--- src/rtl/dma_pkg.sv ---
// Shared types and default widths for the DMA copy/fill engine.
package dma_pkg;
    typedef enum logic [1:0] {
        S_IDLE = 2'd0,
        S_RD   = 2'd1,
        S_WR   = 2'd2,
        S_DONE = 2'd3
    } dma_state_t;

    localparam logic MODE_COPY = 1'b0;
    localparam logic MODE_FILL = 1'b1;

    localparam int DEF_DATA_W = 16;
    localparam int DEF_ADDR_W = 16;
    localparam int DEF_LEN_W  = 7;
endpackage

--- src/rtl/dma_copy_engine.sv ---
// Single-port DMA engine: forward word copy (read/write alternating) or constant fill.
module dma_copy_engine
    import dma_pkg::*;
#(
    parameter int DATA_W = DEF_DATA_W,
    parameter int ADDR_W = DEF_ADDR_W,
    parameter int LEN_W  = DEF_LEN_W
) (
    input  logic              clk,
    input  logic              rst,
    input  logic              start,
    input  logic              mode,
    input  logic [ADDR_W-1:0] src_addr,
    input  logic [ADDR_W-1:0] dst_addr,
    input  logic [LEN_W-1:0]  len,
    input  logic [DATA_W-1:0] fill_val,
    output logic              busy,
    output logic              done,
    output logic              mem_read,
    output logic              mem_write,
    output logic [ADDR_W-1:0] mem_abus,
    output logic [DATA_W-1:0] mem_wdata,
    input  logic [DATA_W-1:0] mem_rdata
);
    dma_state_t        state_q, state_d;
    logic              mode_q, mode_d;
    logic [ADDR_W-1:0] src_q, src_d;
    logic [ADDR_W-1:0] dst_q, dst_d;
    logic [LEN_W-1:0]  len_q, len_d;
    logic [DATA_W-1:0] fill_q, fill_d;
    logic [LEN_W-1:0]  idx_q, idx_d;
    logic [DATA_W-1:0] hold_q, hold_d;

    logic [ADDR_W-1:0] idx_ext;
    logic [LEN_W-1:0]  idx_nxt;

    // Address offsets wrap naturally in ADDR_W-bit arithmetic.
    assign idx_ext = ADDR_W'(idx_q);
    assign idx_nxt = idx_q + LEN_W'(1);

    always_comb begin
        state_d   = state_q;
        mode_d    = mode_q;
        src_d     = src_q;
        dst_d     = dst_q;
        len_d     = len_q;
        fill_d    = fill_q;
        idx_d     = idx_q;
        hold_d    = hold_q;
        busy      = 1'b0;
        done      = 1'b0;
        mem_read  = 1'b0;
        mem_write = 1'b0;
        mem_abus  = '0;
        mem_wdata = '0;
        unique case (state_q)
            S_IDLE: begin
                if (start) begin
                    mode_d = mode;
                    src_d  = src_addr;
                    dst_d  = dst_addr;
                    len_d  = len;
                    fill_d = fill_val;
                    idx_d  = '0;
                    if (len == '0)               state_d = S_DONE;
                    else if (mode == MODE_FILL)  state_d = S_WR;
                    else                         state_d = S_RD;
                end
            end
            S_RD: begin
                busy     = 1'b1;
                mem_read = 1'b1;
                mem_abus = src_q + idx_ext;
                hold_d   = mem_rdata;
                state_d  = S_WR;
            end
            S_WR: begin
                busy      = 1'b1;
                mem_write = 1'b1;
                mem_abus  = dst_q + idx_ext;
                mem_wdata = (mode_q == MODE_FILL) ? fill_q : hold_q;
                idx_d     = idx_nxt;
                if (idx_nxt == len_q)          state_d = S_DONE;
                else if (mode_q == MODE_FILL)  state_d = S_WR;
                else                           state_d = S_RD;
            end
            S_DONE: begin
                done    = 1'b1;
                state_d = S_IDLE;
            end
            default: state_d = S_IDLE;
        endcase
    end

    always_ff @(posedge clk) begin
        if (rst) begin
            state_q <= S_IDLE;
            mode_q  <= MODE_COPY;
            src_q   <= '0;
            dst_q   <= '0;
            len_q   <= '0;
            fill_q  <= '0;
            idx_q   <= '0;
            hold_q  <= '0;
        end else begin
            state_q <= state_d;
            mode_q  <= mode_d;
            src_q   <= src_d;
            dst_q   <= dst_d;
            len_q   <= len_d;
            fill_q  <= fill_d;
            idx_q   <= idx_d;
            hold_q  <= hold_d;
        end
    end
endmodule
--- config.mk ---
export PLATFORM = ihp-sg13g2
export DESIGN_NAME = dma_copy_engine
export DESIGN_NICKNAME = d
export VERILOG_FILES = /design/src/rtl/dma_pkg.sv /design/src/rtl/dma_copy_engine.sv
export SDC_FILE = /design/constraint.sdc
export NUM_CORES = 1
export LEC_CHECK = 0
export BUFFER_PORTS_ARGS = -buffer_cell sg13g2_buf_2
export CELL_PAD_IN_SITES_DETAIL_PLACEMENT = 1
export CELL_PAD_IN_SITES_GLOBAL_PLACEMENT = 2
export CORE_UTILIZATION = 35
export DETAILED_ROUTE_END_ITERATION = 10
export GPL_TIMING_DRIVEN = 0
export PLACE_DENSITY_LB_ADDON = 0.1
export SETUP_SLACK_MARGIN = 0.1
export SLEW_MARGIN = 20
export SYNTH_ARGS = -nofsm -noshare
export SYNTH_HDL_FRONTEND = slang
export SYNTH_SLANG_ARGS = --single-unit
--- constraint.sdc ---
create_clock -name clk -period 2 [get_ports clk]
set_input_delay 0.1 -clock clk [delete_from_list [all_inputs] [get_ports clk]]
set_output_delay 0.1 -clock clk [all_outputs]
set_load 0.02 [all_outputs]
--- ihp-sg13g2_excerpts/config.mk ---
# Some lines of ihp-sg13g2/config.mk
# The design's config.mk overrides what is set with ?=.
export DONT_USE_CELLS += \
sg13g2_lgcp_1 \
sg13g2_sighold \
sg13g2_slgcp_1 \
sg13g2_dfrbp_2
export IO_PLACER_V ?= Metal2
export IO_PLACER_H ?= Metal3
export CORE_MARGIN ?= 17.5
export PLACE_DENSITY ?= 0.65
export MIN_ROUTING_LAYER    ?= Metal2
export MAX_ROUTING_LAYER    ?= Metal5
--- ihp-sg13g2_excerpts/tech.lef ---
# Some lines of ihp-sg13g2/lef/sg13g2_tech.lef
LAYER Metal1
  TYPE ROUTING ;
  DIRECTION HORIZONTAL ;
  PITCH 0.42 ;
  WIDTH 0.16 ;
END Metal1
LAYER Metal2
  TYPE ROUTING ;
  DIRECTION VERTICAL ;
  PITCH 0.48 ;
  WIDTH 0.20 ;
END Metal2
LAYER Metal3
  TYPE ROUTING ;
  DIRECTION HORIZONTAL ;
  PITCH 0.42 ;
  WIDTH 0.20 ;
END Metal3
LAYER Metal4
  TYPE ROUTING ;
  DIRECTION VERTICAL ;
  PITCH 0.48 ;
  WIDTH 0.20 ;
END Metal4
LAYER Metal5
  TYPE ROUTING ;
  DIRECTION HORIZONTAL ;
  PITCH 0.42 ;
  WIDTH 0.20 ;
END Metal5
# Some lines of ihp-sg13g2/lef/sg13g2_stdcell.lef
SITE CoreSite
  CLASS CORE ;
  SIZE 0.48 BY 3.78 ;
END CoreSite
--- ihp-sg13g2_excerpts/setRC.tcl ---
# Some lines of ihp-sg13g2/setRC.tcl
# kohm/um and pF/um, for estimates until the routed wires are extracted.
set_layer_rc -layer Metal2 -resistance 2.53519E-03 -capacitance 1.69121E-04
set_layer_rc -layer Metal3 -resistance 1.54329E-03 -capacitance 1.82832E-04
set_layer_rc -layer Metal4 -resistance 6.31424E-04 -capacitance 1.66454E-04
set_layer_rc -layer Metal5 -resistance 6.84051E-04 -capacitance 8.57431E-05
set_wire_rc -signal -resistance 2.07259E-03 -capacitance 1.73072E-04
set_wire_rc -clock -resistance 2.48603E-03 -capacitance 1.44812E-04
--- ihp-sg13g2_excerpts/cells.lib ---
/* Excerpt of the cell library that the flow read, with its values unchanged. It holds, for a
   selection of cell families, the type with the most instances after synthesis of run 1. It also
   covers part of the worst setup path after layout of run 1. Delay tables are given for some arcs
   of that path, cut to the rows and columns near its slews and loads. Everything else is left out.
   */
/* ihp-sg13g2/lib/sg13g2_stdcell_typ_1p20V_25C.lib */
library (sg13g2_stdcell_typ_1p20V_25C) {
  delay_model : table_lookup;
  capacitive_load_unit (1,pf);
  leakage_power_unit : "1pW";
  time_unit : "1ns";
  voltage_unit : "1V";
  nom_temperature : 25;
  nom_voltage : 1.2;
  operating_conditions (sg13g2_stdcell_typ_1p20V_25C) {
    process : 1;
    temperature : 25;
    voltage : 1.2;
  }
  lu_table_template (TIMING_DELAY_7x7ds1) {
    variable_1 : input_net_transition;
    variable_2 : total_output_net_capacitance;
  }
  cell (sg13g2_a21oi_1) {
    area : 9.072;
    cell_leakage_power : 114.477;
    pin (Y) {
      direction : "output";
      function : "!((A1*A2)+B1)";
    }
    pin (A1) {
      direction : "input";
      capacitance : 0.00301392;
    }
    pin (A2) {
      direction : "input";
      capacitance : 0.00304949;
    }
    pin (B1) {
      direction : "input";
      capacitance : 0.00287829;
    }
  }
  cell (sg13g2_and3_1) {
    area : 12.7008;
    pin (X) {
      direction : "output";
      function : "(A*B*C)";
      timing () {
        related_pin : "C";
        timing_sense : positive_unate;
        timing_type : combinational;
        cell_fall (TIMING_DELAY_7x7ds1) {
          index_1 ("0.0966, 0.174");
          index_2 ("0.001, 0.0234");
          values ( \
            "0.107598, 0.167", \
            "0.133672, 0.194448" \
          );
        }
      }
    }
    pin (A) {
      direction : "input";
      capacitance : 0.00253572;
    }
    pin (B) {
      direction : "input";
      capacitance : 0.00251441;
    }
    pin (C) {
      direction : "input";
      capacitance : 0.00252248;
    }
  }
  cell (sg13g2_buf_1) {
    area : 7.2576;
    cell_leakage_power : 110.317;
    pin (X) {
      direction : "output";
      function : "A";
    }
    pin (A) {
      direction : "input";
      capacitance : 0.00226339;
    }
  }
  cell (sg13g2_buf_16) {
    area : 45.36;
    pin (X) {
      direction : "output";
      function : "A";
      timing () {
        related_pin : "A";
        timing_sense : positive_unate;
        timing_type : combinational;
        cell_rise (TIMING_DELAY_7x7ds1) {
          index_1 ("0.0186, 0.0966");
          index_2 ("0.001, 0.3744");
          values ( \
            "0.0559696, 0.129942", \
            "0.09361, 0.168776" \
          );
        }
      }
    }
    pin (A) {
      direction : "input";
      capacitance : 0.0170499;
    }
  }
  cell (sg13g2_dfrbpq_1) {
    area : 48.9888;
    cell_leakage_power : 510.516;
    pin (Q) {
      direction : "output";
      function : "IQ";
    }
    pin (CLK) {
      direction : "input";
      capacitance : 0.00276968;
    }
    pin (D) {
      direction : "input";
      capacitance : 0.00141962;
    }
    pin (RESET_B) {
      direction : "input";
      capacitance : 0.00508666;
    }
    ff (IQ,IQN) {
      clear : "RESET_B'";
      clocked_on : "CLK";
      next_state : "D";
    }
  }
  cell (sg13g2_nand2_1) {
    area : 7.2576;
    cell_leakage_power : 81.2456;
    pin (Y) {
      direction : "output";
      function : "!(A*B)";
    }
    pin (A) {
      direction : "input";
      capacitance : 0.00288593;
    }
    pin (B) {
      direction : "input";
      capacitance : 0.00297812;
    }
  }
  cell (sg13g2_nand2b_2) {
    area : 14.5152;
    pin (Y) {
      direction : "output";
      function : "!(!A_N*B)";
      timing () {
        related_pin : "A_N";
        timing_sense : positive_unate;
        timing_type : combinational;
        cell_rise (TIMING_DELAY_7x7ds1) {
          index_1 ("0.0186, 0.0966");
          index_2 ("0.001, 0.0468");
          values ( \
            "0.0679004, 0.13623", \
            "0.107314, 0.176272" \
          );
        }
      }
    }
    pin (A_N) {
      direction : "input";
      capacitance : 0.00219968;
    }
    pin (B) {
      direction : "input";
      capacitance : 0.00561566;
    }
  }
  cell (sg13g2_o21ai_1) {
    area : 9.072;
    pin (Y) {
      direction : "output";
      function : "!((A1+A2)*B1)";
      timing () {
        related_pin : "A2";
        timing_sense : negative_unate;
        timing_type : combinational;
        cell_rise (TIMING_DELAY_7x7ds1) {
          index_1 ("0.0186, 0.0966, 0.174");
          index_2 ("0.001, 0.0234, 0.039");
          values ( \
            "0.0584838, 0.216364, 0.323736", \
            "0.0878974, 0.251992, 0.359716", \
            "0.108542, 0.286795, 0.394957" \
          );
        }
      }
    }
    pin (A1) {
      direction : "input";
      capacitance : 0.00337155;
    }
    pin (A2) {
      direction : "input";
      capacitance : 0.0033406;
    }
    pin (B1) {
      direction : "input";
      capacitance : 0.00320963;
    }
  }
}
# [Word-level counts from Yosys, hierarchy flattened]
# Index checks and enable logic that the tools add are counted.
[word_totals] reg_bits=81 input_bits=75 out_inout_bits=36
[op_classes] add_sub_neg=3 eq_ne=5 muxes=15 reduce_logical=6
[ops] cell="$add 16x7->16" n=2
[ops] cell="$mux 16" n=2
[ops] cell="$pmux 16 s2" n=1
[ops] cell="$pmux 7 s2" n=1
[ops] cell="$mux 2" n=5
[ops] cell="$pmux 2 s4" n=1
[ops] cell="$add 7x1->7 const B" n=1
[ops] cell="$eq 7x7->1" n=1
[ops] cell="$logic_not 7->1" n=1
[ops] cell="$mux 7" n=1
[ops] cell="$eq 2x2->1 const B" n=2
[ops] cell="$mux 1" n=4
[ops] cell="$reduce_and 2->1" n=2
[ops] cell="$eq 2x1->1 const B" n=1
[ops] cell="$logic_not 2->1" n=1
[ops] cell="$ne 2x2->1 const B" n=1
[ops] cell="$reduce_bool 2->1" n=1
[ops] cell="$reduce_or 2->1" n=1

# [Depth between registers and ports, before layout]
# Gate-level depths: netlist of run 1.
[logic_depth] word_depth=4 depth_mapped=13 mapped_depth_nobuf=8

# [Worst setup path before layout of run 1]
# Ideal clock, no wire load.
[synth_path] path_type="register to output" start="register state_q[0]" end="output port mem_abus[13]" arrival_time_ns=1.527 required_ns=1.900 slack_ns=0.373 stages_incl_launch_ff=13 path_buffers=4 cell_sequence="dfrbpq_1 > buf_8 > nand2b_2 > buf_8 > inv_16 > mux2_2 > nand4_1 > or4_1 > and3_1 > buf_4 > buf_16 > o21ai_1 > nand4_1"
[synth_via] elab_chain_cells=2
[synth_rtl] element="start: declaration" line="dma_copy_engine.sv:25" rtl="dma_state_t state_q, state_d;"
[synth_rtl] element="start signal: assignment" line="dma_copy_engine.sv:106" rtl="state_q <= state_d;"
[synth_rtl] element="$eq 2x2->1 / $eq 2x1->1 (equally long branches)" line="dma_copy_engine.sv:56" rtl="unique case (state_q)"
[synth_rtl] element="$pmux 16 s2 (*)" line="dma_copy_engine.sv:56"
[synth_rtl] element="end: declaration" line="dma_copy_engine.sv:21" rtl="output logic [ADDR_W-1:0] mem_abus,"
# Every way passes the cells marked *; elsewhere a longest branch is shown, timed or not.

# [Worst setup path after layout of run 1]
[layout_path] start="register state_q[0]" end="output port mem_abus[14]"
# The elaborated chain is that of the path after synthesis.

# [Use of the excerpt's cells after synthesis of run 1]
[synth_cell_usage] cell="nand2_1" n=183 total_area_um2=1328.1
[synth_cell_usage] cell="a21oi_1" n=107 total_area_um2=970.7
[synth_cell_usage] cell="dfrbpq_1" n=81 total_area_um2=3968.1
[synth_cell_usage] cell="buf_1" n=44 total_area_um2=319.3
[synth_cell_usage] cell="o21ai_1" n=24 total_area_um2=217.7
[synth_cell_usage] cell="and3_1" n=3 total_area_um2=38.1
[synth_cell_usage] cell="buf_16" n=1 total_area_um2=45.4
[synth_cell_usage] cell="nand2b_2" n=1 total_area_um2=14.5
[synth_cell_usage] cell="types not in the excerpt (29)" n=198 total_area_um2=2153.4
[synth_cell_usage] cell="total" n=642 total_area_um2=9055.4

# [Slew, load and delay along the final worst setup path of run 1]
# With extracted wires. A load is pins plus wire; the timer also models wire resistance, so a delay can differ from the table's value at that load.
[layout_path_start] path_type="register to output" launch_clock_arrival_ns=0.2973
[layout_arcs] cell="dfrbpq_2" pins="CLK -> Q" edge_in_out="rise -> rise" input_wire_delay_ns=0.0000 input_slew_ns=0.0289 output_load_pF=0.0114 cell_delay_ns=0.1888 t_out_ns=0.4861
[layout_arcs] cell="buf_8" pins="A -> X" edge_in_out="rise -> rise" input_wire_delay_ns=0.0001 input_slew_ns=0.0372 output_load_pF=0.0227 cell_delay_ns=0.0733 t_out_ns=0.5595
[layout_arcs] cell="buf_16" pins="A -> X" edge_in_out="rise -> rise" input_wire_delay_ns=0.0004 input_slew_ns=0.0252 output_load_pF=0.0098 cell_delay_ns=0.0609 t_out_ns=0.6207
[layout_arcs] cell="nand2b_2" pins="A_N -> Y" edge_in_out="rise -> rise" input_wire_delay_ns=0.0001 input_slew_ns=0.0168 output_load_pF=0.0096 cell_delay_ns=0.0797 t_out_ns=0.7006
[layout_arcs] cell="buf_8" pins="A -> X" edge_in_out="rise -> rise" input_wire_delay_ns=0.0001 input_slew_ns=0.0364 output_load_pF=0.0937 cell_delay_ns=0.0997 t_out_ns=0.8003
[layout_arcs] cell="buf_1" pins="A -> X" edge_in_out="rise -> rise" input_wire_delay_ns=0.0021 input_slew_ns=0.0588 output_load_pF=0.0083 cell_delay_ns=0.0883 t_out_ns=0.8907
[layout_arcs] cell="mux2_1" pins="S -> X" edge_in_out="rise -> fall" input_wire_delay_ns=0.0001 input_slew_ns=0.0435 output_load_pF=0.0112 cell_delay_ns=0.1794 t_out_ns=1.0702
[layout_arcs] cell="o21ai_1" pins="A2 -> Y" edge_in_out="fall -> rise" input_wire_delay_ns=0.0001 input_slew_ns=0.0574 output_load_pF=0.0100 cell_delay_ns=0.1376 t_out_ns=1.2079
[layout_arcs] cell="nand3b_1" pins="C -> Y" edge_in_out="rise -> fall" input_wire_delay_ns=0.0001 input_slew_ns=0.1324 output_load_pF=0.0085 cell_delay_ns=0.1420 t_out_ns=1.3501
[layout_arcs] cell="and3_1" pins="C -> X" edge_in_out="fall -> fall" input_wire_delay_ns=0.0000 input_slew_ns=0.0996 output_load_pF=0.0108 cell_delay_ns=0.1345 t_out_ns=1.4846
[layout_arcs] cell="buf_8" pins="A -> X" edge_in_out="fall -> fall" input_wire_delay_ns=0.0001 input_slew_ns=0.0452 output_load_pF=0.0345 cell_delay_ns=0.0872 t_out_ns=1.5720
[layout_arcs] cell="buf_16" pins="A -> X" edge_in_out="fall -> fall" input_wire_delay_ns=0.0013 input_slew_ns=0.0285 output_load_pF=0.0306 cell_delay_ns=0.0730 t_out_ns=1.6462
[layout_arcs] cell="buf_16" pins="A -> X" edge_in_out="fall -> fall" input_wire_delay_ns=0.0006 input_slew_ns=0.0219 output_load_pF=0.0389 cell_delay_ns=0.0714 t_out_ns=1.7182
[layout_arcs] cell="o21ai_1" pins="A2 -> Y" edge_in_out="fall -> rise" input_wire_delay_ns=0.0004 input_slew_ns=0.0230 output_load_pF=0.0061 cell_delay_ns=0.0959 t_out_ns=1.8145
[layout_arcs] cell="nand4_1" pins="B -> Y" edge_in_out="rise -> fall" input_wire_delay_ns=0.0000 input_slew_ns=0.0969 output_load_pF=0.0088 cell_delay_ns=0.1612 t_out_ns=1.9758
[layout_arcs] cell="buf_2" pins="A -> X" edge_in_out="fall -> fall" input_wire_delay_ns=0.0001 input_slew_ns=0.1346 output_load_pF=0.0220 cell_delay_ns=0.1381 t_out_ns=2.1140
[layout_capture] arrival_time_ns=2.1142 required_ns=1.9000 slack_ns=-0.2142

==> impl_metrics.yaml, run 1 <==
outcome:
  status: "finished with violations"
  violations: "max-fanout violations, negative setup slack"
floorplanning:
  pin_count: 111
  fp.coreArea_um2: 25500
  initial_core_util_pct: 35.6
  fp.dieW_um: 196
  die_h_um: 196
  rows: 42
  nWellTaps: 0
  die_area_um2: 38400
power_and_ir_drop:
  finalPower_mw: 4.98
  power_leakage_nw: 752
  p_comb_share_pct: 16.0
  power.density_nw_per_um2: 368
  sequentialPowerShare_pct: 48.0
  power.switching_mw: 1.04
  switching_share_pct: 20.8
  clkPwrFrac_pct: 36.0
  peakVddDrop_mv: 7.64
  intPower_mw: 3.94
yosys:
  yosys.area_share.simple_pct: 28.6
  synthMuxAreaShare_pct: 3.67
  syn_avg_cell_area_um2: 14.1
  syn_inst: 642
  synth_xor_area_share_pct: 2.72
  synth_comb_area_leader: "simple AND/OR/NAND/NOR gates"
  yosysUniqueCellTypes: 37
  synth_compound_area_share_pct: 15.0
  ys_ff_latch: 81
  synth_area_um2: 9060
  ys.flop_type: "dfrbpq_1"
  yosysSeqAreaShare_pct: 43.8
  synth_warnings: 1
worst_setup_path:
  end_kind: "primary output"
  critPathBufInv: 8
  r2r-end: "dst_q[11]$_SDFFE_PP0P_"
  cp-startpoint: "state_q[0]$_SDFFE_PP0P_"
  cp.required_ps: 1900
  r2r_slack_ps: 250
  cp-start-kind: "flop"
  crit_chain: "buf_8, buf_16, nand2b_2, buf_8, buf_1, mux2_1, o21ai_1, nand3b_1, and3_1, buf_8, buf_16, buf_16, o21ai_1, nand4_1, buf_2"
  r2r_cells: 11
  cp_top_family: "buffers and inverters"
  critical_path.max_stage_delay_ps: 190
  crit_cells: 15
  critPathKind: "flop to primary output"
  path_max_fanout: 8
  critical_path_arrival_ps: 2110
  r2r-start: "state_q[0]$_SDFFE_PP0P_"
  crit_path_end: "mem_abus[14]"
  critPathSlowestCell: "dfrbpq_2"
final_layout:
  fin_util_pct: 53.1
  final_layout_size_suffix_gt1_share_pct: 18.0
  n_antenna_cell: 0
  final_cell_mix: "nand2_1 (183), buf_2 (121), a21oi_1 (103)"
  layout_commonest_cell: "nand2_1"
  fillCellCount: 1766
  design_area_um2: 13500
  nets: 1062
  syn_to_final_growth_pct: 49.2
global_route:
  antenna_found_initial: 0
  global_route.overflow_total: 0
  grt_usage_pct: 9.26
  grt_pass1_vias: 5746
  grt_first_pass_wirelength_um: 40500
  grt_max_degree: 17
drt:
  ant_nets: 0
  first_pass_iters: 4
  viasPerCell: 5.40
  drt_iter0_drc: 316
  routedWlPerCell_um: 26.4
  vias: 5396
  drc: 0
  wl_um: 26400
cts:
  cts_tree: "done"
  cts_sinks: 81
  clk_latency_ps: 300
  htree_num_levels: 4
  root_buffer: "buf_8"
  clk_pin_slew_ps: 30
  clk_path_buf_depth: 2
  numCtsBuffers: 17
timing:
  setup_tns_ps: -1490
  rsz0062_at_grt: "true"
  fin_crit_sh_pct: 111
  max_slew_margin_pct: 85.9
  tightest_slew_ps: 353
  finClkSkew_ps: 5.86
  hold_violations: 0
  fin_ws_ps: -214
  finalCriticalPeriod_ps: 2210
  drv_fanout: 1
  fmaxAchievable_mhz: 452
  maxSlewViolCount: 0
  setup_violations: 9
placement:
  place_congestion: 0.549
  detailed_place_hpwl_um: 20400
  io_buffers: 109
  place_area_um2: 10900
  pre_cts_slack_ps: -537
worst_hold_path:
  hold_path_class: "input port to flop"
run:
  drv_cap: 0
==> layout make-up <==
type                       count  area, um2  area share [%]
multi-input combinational    497       4580            33.9
sequential                    81       3970            29.4
timing repair buffer         246       2920            21.6
clock buffer                  17        749            5.55
tie                           81        588            4.35
buffer                        51        532            3.93
inverter                      12       96.2           0.712
clock inverter                15       81.6           0.604
==> power by group through the flow <==
stage                     Clock (mW)  Combinational [mW]  Sequential, mW
after floorplan                    0               0.376            2.39
after global placement             0               0.565            2.40
after detailed placement           0               0.624            2.41
after CTS                       1.83               0.760            2.39
after global routing            1.89               0.875            2.40
final                           1.79               0.794            2.39
==> what timing repair did <==
item,4_1_cts,5_1_grt
hold endpoints to repair,72,0
gates resized for setup,46,20
pin swaps,8,18
gates cloned,0,0
hold buffers,72,0
setup buffers,14,9
setup endpoints to repair,35,58
==> Yosys cell counts (3+ instances only) <==
cell | n | area [um2]
o21ai_1 | 24 | 218
or2_1 | 9 | 81.6
nand2_1 | 183 | 1330
and2_1 | 18 | 163
or4_1 | 5 | 72.6
nor3_1 | 12 | 109
nor2_1 | 29 | 210
nand2b_1 | 20 | 181
and3_1 | 3 | 38.1
xnor2_1 | 13 | 189
mux2_1 | 15 | 272
xor2_1 | 4 | 58.1
a21o_1 | 3 | 38.1
mux2_2 | 3 | 59.9
a221oi_1 | 3 | 43.5
nand3_1 | 16 | 145
a21oi_1 | 107 | 971
nand3b_1 | 3 | 38.1
inv_1 | 11 | 59.9
a22oi_1 | 7 | 75.9
nand4_1 | 4 | 43.5
buf_1 | 44 | 319
or3_1 | 4 | 50.8
nor2b_1 | 4 | 36.3
nor4_1 | 3 | 32.7
dfrbpq_1 | 81 | 3970
==> metrics by stage <==
| stage | instances | hold slack [ps] |
|---|---|---|
| global route | 1000 | 64.8 |
| detailed placement | 873 | 275 |
| finish | 1000 | 73.1 |
| floorplan | 722 | 206 |
| global placement | 831 | 271 |
| CTS | 991 | 63.4 |
==> flip-flops by register name, indices dropped and copies added, names as in the netlist <==
name,flops
src_q,16
len_q,7
state_q,2
hold_q,16
fill_q,16
mode_q,1
dst_q,16
idx_q,7
==> worst register-to-register path: cells and delay by family, from the launching register on <==
| kind | cells | stage delay (ps) |
|---|---|---|
| and+or+nand+nor | 3 | 390 |
| DFF | 1 | 190 |
| AOI/OAI and AO/OA | 1 | 90 |
| buffers and inverters | 7 | 970 |
==> per-layer routing <==
metal   track usage (%)  routed length [um]  up-vias
Metal5                0                   0        -
Metal4           0.0927                 653        0
Metal3             13.4               10700       99
Metal2             24.8               15000     2461
Metal1                -                   -     2836
==> cell families after synthesis <==
kind of cell           after synthesis
buffers and inverters               63
AND/OR/NAND/NOR                    317
AO/OA/AOI/OAI                      145
XOR/XNOR                            17
other                                1
multiplexers                        18
flip-flops                          81
==> how the worst min path moves through the flow <==
stage           startpoint                      to  cells past startpoint
6_report               rst  dst_q[14]$_SDFFE_PP0P_                      3
5_1_grt                rst  dst_q[14]$_SDFFE_PP0P_                      3
4_1_cts                rst   src_q[7]$_SDFFE_PP0P_                      3
3_5_place_dp   fill_val[9]  fill_q[9]$_SDFFE_PP0P_                      3
3_3_place_gp   src_addr[2]   src_q[2]$_SDFFE_PP0P_                      3
2_1_floorplan  dst_addr[0]   dst_q[0]$_SDFFE_PP0P_                      2
Note: power is estimated with default switching activity, not from simulation.
==> inputs of run 2 (changes only) <==
- REMOVE_ABC_BUFFERS: not set -> 1
==> impl_metrics.yaml, run 2 (same netlist as run 1, synthesis figures left out) <==
outcome:
  status: "finished with violations"
  violations: "max-fanout violations, negative setup slack"
timing:
  max_slew_margin_pct: 87.6
  hold_violations: 0
  finClkSkew_ps: 5.53
  hold_ws_ps: 123
  fin_ws_ps: -215
  setup_violations: 13
  fmaxAchievable_mhz: 452
  tightest_slew_ps: 312
  finalCriticalPeriod_ps: 2210
  drv_fanout: 1
  fin_crit_sh_pct: 111
  rsz0062_at_grt: "true"
  maxSlewViolCount: 0
global_route:
  grtUsagemetal2_pct: 22.9
  grt_usage_pct: 8.73
  grt_first_pass_wirelength_um: 38400
  grt_pass1_vias: 5655
  grt_max_degree: 17
  antenna_found_initial: 0
  global_route.overflow_total: 0
  grt.busiest_layer: "Metal2"
  global_route.usage.metal3_pct: 13.1
  metal4_usage_pct: 0.0348
worst_setup_path:
  path_max_fanout: 8
  cp.required_ps: 1900
  critPathKind: "flop to primary output"
  cp-start-kind: "flop"
  end_kind: "primary output"
  critical_path_arrival_ps: 2110
placement:
  io_buffers: 110
  place_congestion: 0.550
  dp_cells: 845
  place_area_um2: 10600
  detailed_place_hpwl_um: 18400
drt:
  viasPerCell: 5.37
  wl_um: 25300
  vias: 5265
  first_pass_iters: 4
  ant_nets: 0
  drc: 0
  routedWlPerCell_um: 25.8
  drt_iter0_drc: 220
floorplanning:
  rows: 42
  fp.dieW_um: 196
  nWellTaps: 0
  die_area_um2: 38400
  die_h_um: 196
  initial_core_util_pct: 35.6
  pin_count: 111
  fp.coreArea_um2: 25500
final_layout:
  final_layout_size_suffix_gt1_share_pct: 17.3
  fin_cells: 980
  layout_commonest_cell: "nand2_1"
  syn_to_final_growth_pct: 46.2
  design_area_um2: 13200
  final_cell_mix: "nand2_1 (183), buf_2 (113), a21oi_1 (105)"
  n_antenna_cell: 0
  nets: 1042
power_and_ir_drop:
  clkPwrFrac_pct: 36.4
  switching_share_pct: 20.9
  power.switching_mw: 1.03
  sequentialPowerShare_pct: 48.3
  power_leakage_nw: 762
  p_comb_share_pct: 15.3
  intPower_mw: 3.91
  finalPower_mw: 4.95
  power.density_nw_per_um2: 374
  peakVddDrop_mv: 4.28
worst_hold_path:
  hold_path_class: "input port to flop"
cts:
  clk_path_buf_depth: 2
  root_buffer: "buf_8"
  htree_num_levels: 4
  clk_latency_ps: 300
  cts_tree: "done"
  clk_pin_slew_ps: 30
  numCtsBuffers: 17
  cts_sinks: 81
run:
  drv_cap: 0
[run 2: changes by cell type in the layout (fill, tap and decap cells not counted), moves of 3 or more]
cell / before / now
buf_1: 84 / 77
buf_2: 121 / 113
buf_8: 11 / 8
nor2_1: 27 / 24
nor2_2: 3 / 6
[run 2: timing repair]
| action | CTS | global route |
|---|---|---|
| hold buffers | 72 | 0 |
| endpoints found under the setup margin | 17 | 16 |
| resized for setup | 36 | 22 |
| cloned | 0 | 0 |
| endpoints found under the hold margin | 72 | 0 |
| setup buffers | 18 | 15 |
| pin swaps | 13 | 15 |
[run 2: metal layers]
metal / routed length [um] / vias up
Metal2: 14400 / 2414
Metal5: 0 / -
Metal4: 334 / 0
Metal3: 10500 / 62
Metal1: - / 2789
[run 2: final timing paths]
path / from / endpoint / slack, ps / cells past startpoint
setup / recovery: state_q[0]$_SDFFE_PP0P_ / mem_abus[15] / -210 / 14
hold / removal: rst / dst_q[13]$_SDFFE_PP0P_ / 120 / 3
setup reg to reg: state_q[0]$_SDFFE_PP0P_ / dst_q[6]$_SDFFE_PP0P_ / 320 / 9
hold reg to reg: fill_q[2]$_SDFFE_PP0P_ / fill_q[2]$_SDFFE_PP0P_ / 300 / 2
[run 2: area by class of cell]
cell class / count / area [um2]
flip-flops and latches: 81 / 3970
repair buffers: 277 / 3160
tie cells: 81 / 588
inverters: 12 / 96.2
multi-input cells: 497 / 4590
clock inverters: 15 / 81.6
clock buffers: 17 / 749
fillers: 1785 / 12200
[run 2: power by group through the flow]
stage | Sequential (mW) | Combinational [mW] | Clock (mW)
after global routing | 2.40 | 0.836 | 1.90
after detailed placement | 2.41 | 0.590 | 0
final | 2.39 | 0.756 | 1.80
after global placement | 2.42 | 0.522 | 0
after floorplan | 2.40 | 0.324 | 0
after CTS | 2.39 | 0.728 | 1.84
[run 2: critical path, cell delays in order (launching register included)]
cell and delay [ps]:
dfrbpq_2 190, buf_8 70, nand2b_2 120, buf_1 100, buf_8 90, buf_16 80
mux2_1 140, o21ai_1 180, nand3b_1 160, and3_2 150, buf_8 90, buf_16 70
o21ai_1 90, nand3_1 130, buf_2 130
[run 2: through the flow]
stage                     setup TNS, ps  util (%)  worst slack (ps)
after floorplan                       0         -              1.04
after global placement           -32060      40.0             -1110
after detailed placement         -11960      41.8             -1180
after CTS                         -1460      51.1              -176
after global routing              -3490      52.0              -343
final                             -1910      52.0              -215
==> inputs of run 3 (changes only) <==
- BUFFER_PORTS_ARGS: -buffer_cell sg13g2_buf_2 -> not set
- DONT_BUFFER_PORTS: not set -> 1
==> impl_metrics.yaml, run 3 (same netlist as run 1, synthesis figures left out) <==
outcome:
  status: "finished with violations"
  violations: "max-fanout violations, negative setup slack"
final_layout:
  fillCellCount: 1771
  fin_cells: 865
  final_cell_mix: "nand2_1 (183), a21oi_1 (105), tiehi (81)"
  area.sequential_um2: 3970
  fin_util_pct: 47.9
  syn_to_final_growth_pct: 34.5
  design_area_um2: 12200
  layout_commonest_cell: "nand2_1"
  multi_input_area_um2: 4600
  final_layout_size_suffix_gt1_share_pct: 7.28
  n_antenna_cell: 0
  nets: 927
worst_hold_path:
  whs_endpoint: "state_q[1]$_SDFFE_PP0P_"
  hp-start: "start"
  whs_path_depth: 4
  hold_path_class: "input port to flop"
global_route:
  grt_pass1_vias: 5217
  grt_first_pass_wirelength_um: 36900
  grt_max_degree: 82
  global_route.overflow_total: 0
  antenna_found_initial: 0
  grt_usage_pct: 8.50
drt:
  viasPerCell: 5.62
  first_pass_iters: 4
  dr_wl_metal4_um: 386
  wl_um: 24700
  drt_iter0_drc: 240
  ant_nets: 0
  dr_wl_metal3_um: 10400
  routedWlPerCell_um: 28.5
  wl_metal2_um: 13900
  vias: 4860
  drc: 0
cts:
  cts_tree: "done"
  clk_pin_slew_ps: 30
  cts_sinks: 81
  clk_path_buf_depth: 2
  numCtsBuffers: 17
  root_buffer: "buf_8"
  htree_num_levels: 4
  clk_latency_ps: 300
placement:
  place_area_um2: 9550
  io_buffers: 0
  detailed_place_hpwl_um: 17500
  pre_cts_slack_ps: -1280
  place_congestion: 0.532
  dp_cells: 722
power_and_ir_drop:
  finalPower_mw: 4.86
  peakVddDrop_mv: 6.45
  power.density_nw_per_um2: 399
  power_leakage_nw: 827
worst_setup_path:
  critPathKind: "flop to primary output"
  r2r_slack_ps: 320
  cp-start-kind: "flop"
  end_kind: "primary output"
  path_max_fanout: 8
  r2r_cells: 10
  r2r-end: "fill_q[8]$_SDFFE_PP0P_"
  critical_path_arrival_ps: 2130
  r2r-start: "state_q[0]$_SDFFE_PP0P_"
  cp.required_ps: 1900
timing:
  finalCriticalPeriod_ps: 2230
  tightest_slew_ps: 343
  finClkSkew_ps: 2.55
  fin_ws_ps: -226
  hold_violations: 0
  setup_tns_ps: -1770
  max_slew_margin_pct: 86.3
  maxSlewViolCount: 0
  setup_violations: 11
  hold_ws_ps: 40.5
  rsz0062_at_grt: "true"
  drv_fanout: 1
  fmaxAchievable_mhz: 449
  fin_crit_sh_pct: 111
floorplanning:
  fp.coreArea_um2: 25500
  fp.dieW_um: 196
  nWellTaps: 0
  rows: 42
  die_h_um: 196
  pin_count: 111
  die_area_um2: 38400
  initial_core_util_pct: 35.6
run:
  drv_cap: 0
## run 3: routing by layer
layer,share of wire (%),GRT usage (%)
Metal5,0,0
Metal4,1.6,0.220
Metal3,42,12.8
Metal2,56,22.1
## run 3: worst max-delay path by stage
stage                                 start      endpoint  slack (ps)  cells past startpoint
floorplan           state_q[1]$_SDFFE_PP0P_  mem_abus[13]           1                      8
global placement    state_q[1]$_SDFFE_PP0P_   mem_abus[9]       -1380                      7
detailed placement  state_q[0]$_SDFFE_PP0P_  mem_abus[13]       -1280                     16
CTS                 state_q[0]$_SDFFE_PP0P_  mem_abus[14]        -230                     14
global route        state_q[0]$_SDFFE_PP0P_  mem_abus[14]        -380                     14
finish              state_q[0]$_SDFFE_PP0P_  mem_abus[13]        -230                     14
## run 3: layout make-up
cell class              instances  share of cell area (%)
flip-flops and latches         81                    32.6
repair buffers                162                    17.2
clock inverters                15                   0.670
tie cells                      81                    4.83
clock buffers                  17                    6.15
multi-input cells             497                    37.8
inverters                      12                   0.790
## run 3: timing repair
action,CTS,global route
setup buffers,20,6
hold buffers,73,0
gates resized for setup,53,6
pin swaps,18,13
endpoints found under the hold margin,81,0
setup endpoints to repair,18,24
## run 3: worst max-delay path, stage by stage (launching register included)
cell and delay (ps):
dfrbpq_2 190, buf_8 70, nand2b_2 90, buf_8 90, inv_16 30, buf_16 70, buf_16 80, mux2_2 160
nand4_1 160, or4_1 210, and3_2 120, buf_8 80, buf_16 70, o21ai_1 90, nand4_1 320
## run 3: where the power goes
group	total, mW	internal [mW]	switching, mW
Sequential	2.39	2.34	0.0520
Clock	1.79	1.22	0.573
Combinational	0.682	0.297	0.385
Total	4.86	3.85	1.01
